$ cat src/rtl/dmem_wait_ctrl_if.sv
// dmem_wait_ctrl_if: CPU-to-data-memory handshake bundle (master = CPU side, slave = memory controller)
interface dmem_wait_ctrl_if;
  logic        memread;
  logic        memwrite;
  logic [31:0] addr;
  logic [31:0] wdata;
  logic [31:0] readdata;
  logic        stall;
  logic        err;
  modport master (output memread, memwrite, addr, wdata, input readdata, stall, err);
  modport slave  (input memread, memwrite, addr, wdata, output readdata, stall, err);
endinterface

$ cat src/rtl/dmem_wait_ctrl.sv
// dmem_wait_ctrl: word-addressed RAM with LAT wait states, stalling the CPU until each access completes
// Ports: clk (rising edge), reset (async, active-high),
//   bus (slave): memread/memwrite/addr/wdata in; readdata (registered), stall (comb), err out.
// Optional: define DMEM_ALIGN_CHECK_EN to reject misaligned requests with a one-cycle err pulse.
module dmem_wait_ctrl #(
  parameter int DEPTH = 64,
  parameter int LAT = 2,
  localparam int AW = $clog2(DEPTH)
) (
  input logic clk,
  input logic reset,
  dmem_wait_ctrl_if.slave bus
);
  localparam logic [1:0] S_IDLE = 2'd0;
  localparam logic [1:0] S_BUSY = 2'd1;
  localparam logic [1:0] S_DONE = 2'd2;
  logic [31:0]   mem [DEPTH];
  logic [1:0]    state_q, state_d;
  logic [3:0]    cnt_q, cnt_d;
  logic [AW-1:0] idx_q, idx_d;
  logic [31:0]   wdata_q, wdata_d;
  logic [31:0]   rdata_q, rdata_d;
  logic          wr_q, wr_d;
  logic          req, mis, start, commit;
  logic          unused_addr;
  // upper bits wrap the address space; low bits only matter to the alignment check
  assign unused_addr = ^{bus.addr[31:AW+2], bus.addr[1:0]};
  assign req = bus.memread | bus.memwrite;
`ifdef DMEM_ALIGN_CHECK_EN
  logic err_q, err_d;
  assign mis = bus.addr[1:0] != 2'b00;
  // suppressed while err_q is high so a held bad request pulses every second cycle
  assign err_d = state_q == S_IDLE && req && mis && !err_q;
  always_ff @(posedge clk or posedge reset)
    if (reset) err_q <= 1'b0;
    else err_q <= err_d;
  assign bus.err = err_q;
`else
  assign mis = 1'b0;
  assign bus.err = 1'b0;
`endif
  assign start  = state_q == S_IDLE && req && !mis;
  // exit test precedes the decrement, so the counter never wraps
  assign commit = state_q == S_BUSY && cnt_q == 4'd0;
  assign bus.stall = start || state_q == S_BUSY;
  assign bus.readdata = rdata_q;
  always_comb begin
    state_d = start ? S_BUSY : commit ? S_DONE : state_q == S_DONE ? S_IDLE : state_q;
    cnt_d   = start ? 4'(LAT - 1) : (state_q == S_BUSY && !commit) ? cnt_q - 4'd1 : cnt_q;
    idx_d   = start ? bus.addr[AW+1:2] : idx_q;
    wdata_d = start ? bus.wdata : wdata_q;
    wr_d    = start ? bus.memwrite : wr_q;
    rdata_d = (commit && !wr_q) ? mem[idx_q] : rdata_q;
  end
  always_ff @(posedge clk or posedge reset)
    if (reset) begin
      state_q <= S_IDLE;
      cnt_q   <= 4'd0;
      idx_q   <= '0;
      wdata_q <= 32'h0;
      wr_q    <= 1'b0;
      rdata_q <= 32'h0;
    end else begin
      state_q <= state_d;
      cnt_q   <= cnt_d;
      idx_q   <= idx_d;
      wdata_q <= wdata_d;
      wr_q    <= wr_d;
      rdata_q <= rdata_d;
    end
  // RAM is never reset; reset forces IDLE asynchronously, which cancels any pending commit
  always_ff @(posedge clk)
    if (commit && wr_q) mem[idx_q] <= wdata_q;
endmodule

$ cat src/flat_wrapper.sv
// flat-port wrapper written by rule: the top's interface ports become plain ports
module dmem_wait_ctrl_flat 
#(
  parameter int DEPTH = 64,
  parameter int LAT = 2,
  localparam int AW = $clog2(DEPTH)
)
  (clk, reset, bus_memread, bus_memwrite, bus_addr, bus_wdata, bus_readdata, bus_stall, bus_err);
  dmem_wait_ctrl_if bus_i ();
  input logic clk;
  input logic reset;
  input wire logic [$bits(bus_i.memread)-1:0] bus_memread;
  input wire logic [$bits(bus_i.memwrite)-1:0] bus_memwrite;
  input wire logic [$bits(bus_i.addr)-1:0] bus_addr;
  input wire logic [$bits(bus_i.wdata)-1:0] bus_wdata;
  output wire logic [$bits(bus_i.readdata)-1:0] bus_readdata;
  output wire logic [$bits(bus_i.stall)-1:0] bus_stall;
  output wire logic [$bits(bus_i.err)-1:0] bus_err;
  assign bus_i.memread = bus_memread;
  assign bus_i.memwrite = bus_memwrite;
  assign bus_i.addr = bus_addr;
  assign bus_i.wdata = bus_wdata;
  assign bus_readdata = bus_i.readdata;
  assign bus_stall = bus_i.stall;
  assign bus_err = bus_i.err;
  dmem_wait_ctrl #(.DEPTH(DEPTH), .LAT(LAT)) u_core (.clk(clk), .reset(reset), .bus(bus_i));
endmodule
$ cat config.mk
export PLATFORM = ihp-sg13g2
export DESIGN_NAME = dmem_wait_ctrl_flat
export DESIGN_NICKNAME = d
export VERILOG_FILES = /design/src/rtl/dmem_wait_ctrl_if.sv /design/src/rtl/dmem_wait_ctrl.sv /design/src/flat_wrapper.sv
export SDC_FILE = /design/constraint.sdc
export NUM_CORES = 2
export LEC_CHECK = 0
export BUFFER_PORTS_ARGS = -buffer_cell sg13g2_buf_4
export CAP_MARGIN = 20
export CORE_MARGIN = 17
export CORE_UTILIZATION = 60
export CTS_BUF_LIST = sg13g2_buf_8 sg13g2_buf_16
export DETAILED_ROUTE_END_ITERATION = 10
export GPL_TIMING_DRIVEN = 0
export PLACE_DENSITY = 0.82
export SLEW_MARGIN = 10
export SYNTH_ARGS = -nofsm -noshare
export SYNTH_HDL_FRONTEND = slang
export SYNTH_SLANG_ARGS = --single-unit
$ cat constraint.sdc
create_clock -name clk -period 2.02 [get_ports clk]
set_input_delay 0.303 -clock clk [delete_from_list [all_inputs] [get_ports clk]]
set_output_delay 0.303 -clock clk [all_outputs]
set_load 0.05 [all_outputs]
Word-level counts from Yosys, hierarchy flattened
Memories as Yosys holds them, arrays and structs flattened. A register that Yosys moved wholly into a read port is not among the register bits.
Index checks and enable logic that the tools add are counted.
{"block": "word_totals", "output_inout_bits": 34, "register_bits": 45, "mem_count": 1, "inputBits": 68, "romBits": 0, "latch_bits": 0, "mem_bits_rw": 2048}
{"memory": "u_core.mem", "depth": 64, "word_bits": 32, "read_ports": 1, "rd_clocked_by_memory_dff": 1, "write_ports": 1, "line_no": "dmem_wait_ctrl.sv:17", "rtl": "logic [31:0] mem [DEPTH];"}
{"block": "classes", "addsub": 1, "muxes": 7, "order_cmp": 0, "n_reduce_logical": 12, "eq_ne": 2, "div_mod_pow": 0, "mul": 0, "shift": 0, "bitwise_logic": 1}
{"op": "4-bit two-way mux", "n": 2}
{"op": "2-bit two-way mux", "n": 3}
{"op": "1-bit logical AND", "n": 5}
{"op": "4-bit logical NOT", "n": 1}
{"op": "4-bit by 1-bit subtractor with 4-bit output, second input constant", "n": 1}
{"op": "3-bit nonzero test", "n": 1}
{"op": "2-bit by 1-bit == test with 1-bit output, second input constant", "n": 1}
{"op": "2-bit == test, second input constant", "n": 1}
{"op": "1-bit logical NOT", "n": 2}
{"op": "2-bit logical NOT", "n": 1}
{"op": "1-bit two-way mux", "n": 2}
{"op": "2-bit nonzero test", "n": 1}
{"op": "1-bit logical OR", "n": 1}
{"op": "1-bit bitwise OR", "n": 1}

Logic depth before layout (Yosys ltp)
{"block": "logic_depth", "ltp_word": 6, "mapped_depth": 13, "mapped_depth_nobuf": 6}

Worst setup path after synthesis
Ideal clock, no wire load.
{"block": "synth_timing", "path_kind": "reg-to-reg", "from": "register u_core.cnt_q[1]", "to": "memory u_core.mem[41][1]", "setup_slack_ns": 0.560, "t_required_ns": 1.902, "arrival_time_ns": 1.343, "synth_period_minus_slack_ns": 1.460, "setup_ns": 0.118, "stages_incl_launch_ff": 14, "cell_sequence": "dfrbpq_1 buf_8 or3_1 buf_4 nor3_2 and2_1 buf_8 buf_16 and2_2 buf_8 nand2_2 buf_8 buf_16 mux2_1"}
{"block": "synth_via", "elab_chain_cells": 5}
{"element": "start: declaration", "line_no": "dmem_wait_ctrl.sv:19", "rtl": "logic [3:0] cnt_q, cnt_d;"}
{"element": "start signal: assignment", "line_no": "dmem_wait_ctrl.sv:65", "rtl": "cnt_q <= cnt_d;"}
{"element": "4-bit logical NOT", "line_no": "dmem_wait_ctrl.sv:44", "rtl": "assign commit = state_q == S_BUSY && cnt_q == 4'd0;"}
{"element": "1-bit logical AND", "line_no": "dmem_wait_ctrl.sv:44"}
{"element": "1-bit logical AND", "line_no": "dmem_wait_ctrl.sv:73", "rtl": "if (commit && wr_q) mem[idx_q] <= wdata_q;"}
{"element": "1-bit two-way mux", "line_no": "dmem_wait_ctrl.sv:73"}
{"element": "1-bit two-way mux (not written as such)", "line_no": "dmem_wait_ctrl.sv:73"}
{"element": "end: declaration", "line_no": "dmem_wait_ctrl.sv:17"}
Every way passes these cells.

==> results.ini <==
[outcome]
status=complete, but fails checks
violations=max-fanout violations, negative setup slack

[min_path]
min_delay_path_depth=4
hold_path.class=in -> reg
hp-start=bus_memread
min_to=u_core.wdata_q[31]

[layout]
drive_gt1_share_pct=17.2
fin_nets=10900
layout_commonest_cell=mux2_1
post-route-util_pct=78.8
layout_common_cells=2466 x mux2_1, 2122 x dfrbpq_1, 2048 x tiehi
area_growth_pct=30.3

[worst_setup_path]
reg2reg_depth=11
crit_arrival_ns=2.85
reg2reg_from=u_core.idx_q[1]
reg2reg_to=u_core.bus.readdata[12]
crit_path_max_fanout=10
rrSetupSlack_ns=-0.48
critPathKind=reg -> reg
cp-start-kind=flip-flop
worstPathRequired_ns=2.38
end_kind=flip-flop

[timing]
hold_violations=0
rsz0062_at_grt=true
setup_violations=397
fmax_mhz=400
finalMaxSlewViolations=0
tightest_slew_ns=0.739
drv_fanout=14
final.hold.worst_slack_ns=0.267
period_minus_slack_ns=2.50
relSlewSlack_pct=70.5
timing.final.ws_setup_ns=-0.477
skew_ns=0.0213
fin_crit_sh_pct=124

[floorplanning]
nWellTaps=0
die-area_um2=348000
die_w_um=590
core_um2=307000
io_pins=102
start_util_pct=60.5
num_rows=146
die_h_um=590

[logic_synthesis]
synth_cell_type_count=38
yosysWarnings=1
synth_area_per_cell_um2=25.6
synth-seq-cells=2125
seq_area_frac_synth_pct=56.1
syn_inst=7263
syn_area_um2=186000

[global_route]
track_usage_pct=30.5
grt_start_max_net_pins=17
grt_pass1_vias=80600
grt_pass1_wl_um=1050000
antenna_found_initial=18
gr-total-overflow=0

[clocking]
clk_latency_ns=0.48
cts-root-buf=buf_16
clockBufferDepth=4
htree_num_levels=6
clk_pin_slew_ns=0.03
cts-buffers-inserted=347
cts_tree=built
numClockSinks=2125

[pwr]
cellPowerDensity_nw_per_um2=833
ir_drop_mv=17.3
leakage_nw=6690

[detailed_routing]
drc_errors=0
viasPerCell=8.64
firstDrtPassIters=11
drtIter0Drc=18300
wirelength_um=878000
ant_nets=0
avgRoutedWirePerCell_um=80.6
num_vias=94100

[placement]
dp_hpwl_um=640000
port_buffers=74
place_congestion=0.654

[job]
cap_violations=0

-- worst max-delay path: stages (launching register included) --
cell	delay [ns]
dfrbpq_2	0.24
buf_16	0.10
buf_16	0.08
nor2b_1	0.05
buf_4	0.11
buf_2	0.15
buf_2	0.40
nand3_1	0.16
nand4_1	0.41
a221oi_1	0.35
nand4_1	0.20
nor2b_1	0.11
-- cell families (layout without fill, tap and decap cells) --
| family | Yosys count | after routing | share of synthesized area, % |
|---|---|---|---|
| buffers and inverters | 930 | 2474 | 7.99 |
| AND/OR/NAND/NOR | 601 | 601 | 3.07 |
| other | 2 | 2090 | 0.00782 |
| AO/OA/AOI/OAI | 1007 | 1007 | 6.05 |
| multiplexers | 2598 | 2598 | 26.8 |
| flip-flops | 2125 | 2125 | 56.1 |
-- routing by layer --
metal / wire [um] / track usage [%]
Metal4: 209000 / 20.1
Metal5: 67800 / 5.41
Metal2: 273000 / 53.3
Metal3: 328000 / 45.1
-- cell type report --
type,instances,area [um^2]
diodes,41,223
plain buffers,869,17900
clock buffers,378,17100
fillers,9351,65000
inverters,49,276
multi-input cells,4206,67100
flip-flops and latches,2125,104000
tie cells,2049,14900
repair buffers,1178,20200
-- worst max-delay path by stage --
stage                          startpoint                       to
after floorplan                     reset   u_core.bus.readdata[0]
after global placement              reset   u_core.bus.readdata[6]
after detailed placement  u_core.idx_q[0]  u_core.bus.readdata[29]
after CTS                 u_core.idx_q[0]  u_core.bus.readdata[20]
after global routing      u_core.idx_q[2]  u_core.bus.readdata[12]
final                     u_core.idx_q[1]  u_core.bus.readdata[12]
-- timing repair --
action                                  in CTS  in global routing
endpoints found under the setup margin    1746               1476
setup buffers                              224                113
resized for setup                         1425                434
pin swaps                                  179                174
hold buffers                                39                  0
endpoints found under the hold margin       39                  0
-- registers in the layout, indices dropped and copies added (netlist names) --
signal and flops:
u_core.wdata_q 32, u_core.wr_q 1, u_core.mem 2048, u_core.bus.readdata 32, u_core.cnt_q 4, u_core.state_q 2, u_core.idx_q 6
-- metrics by stage --
stage          area (um^2)  TNS, ns  instances  setup slack [ns]  power [W]
5_1_grt             242000    -9.09      10900            -0.333      0.198
3_5_place_dp        207000  -575.29      10100             -3.29      0.137
3_3_place_gp        202000  -130.83       9384             -1.71      0.128
6_report            242000   -30.86      10900            -0.477      0.201
2_1_floorplan       200000        0       9310             0.171      0.100
4_1_cts             238000    -4.89      10800            -0.273      0.189
-- Yosys cell counts (all sizes together) --
cell       n  share of area [%]
nand3     53               0.26
a21o      79               0.54
tielo      1             0.0039
a21oi    159               0.78
nor3      28               0.14
and2      48               0.24
nor4      14              0.082
dfrbpq  2125                 56
or3       10              0.068
nor2     122               0.53
nor2b     39               0.19
inv       49               0.15
and3      17               0.12
a221oi   217                1.7
nand2b    68               0.33
mux2    2469                 24
a22oi    351                2.1
buf      881                7.8
nand4     13              0.076
or4        3              0.023
and4      31               0.24
or2       14              0.068
tiehi      1             0.0039
mux4     129                2.6
nand3b    26               0.18
o21ai    201               0.98
nand2    115               0.52
-- report_power, final --
group          total (W)  switching (W)  internal, W
Combinational     0.0826         0.0522       0.0304
Clock             0.0417         0.0145       0.0272
Sequential        0.0772        0.00487       0.0723
Total              0.201         0.0715        0.130
Note: power is estimated with default switching activity, not from simulation.
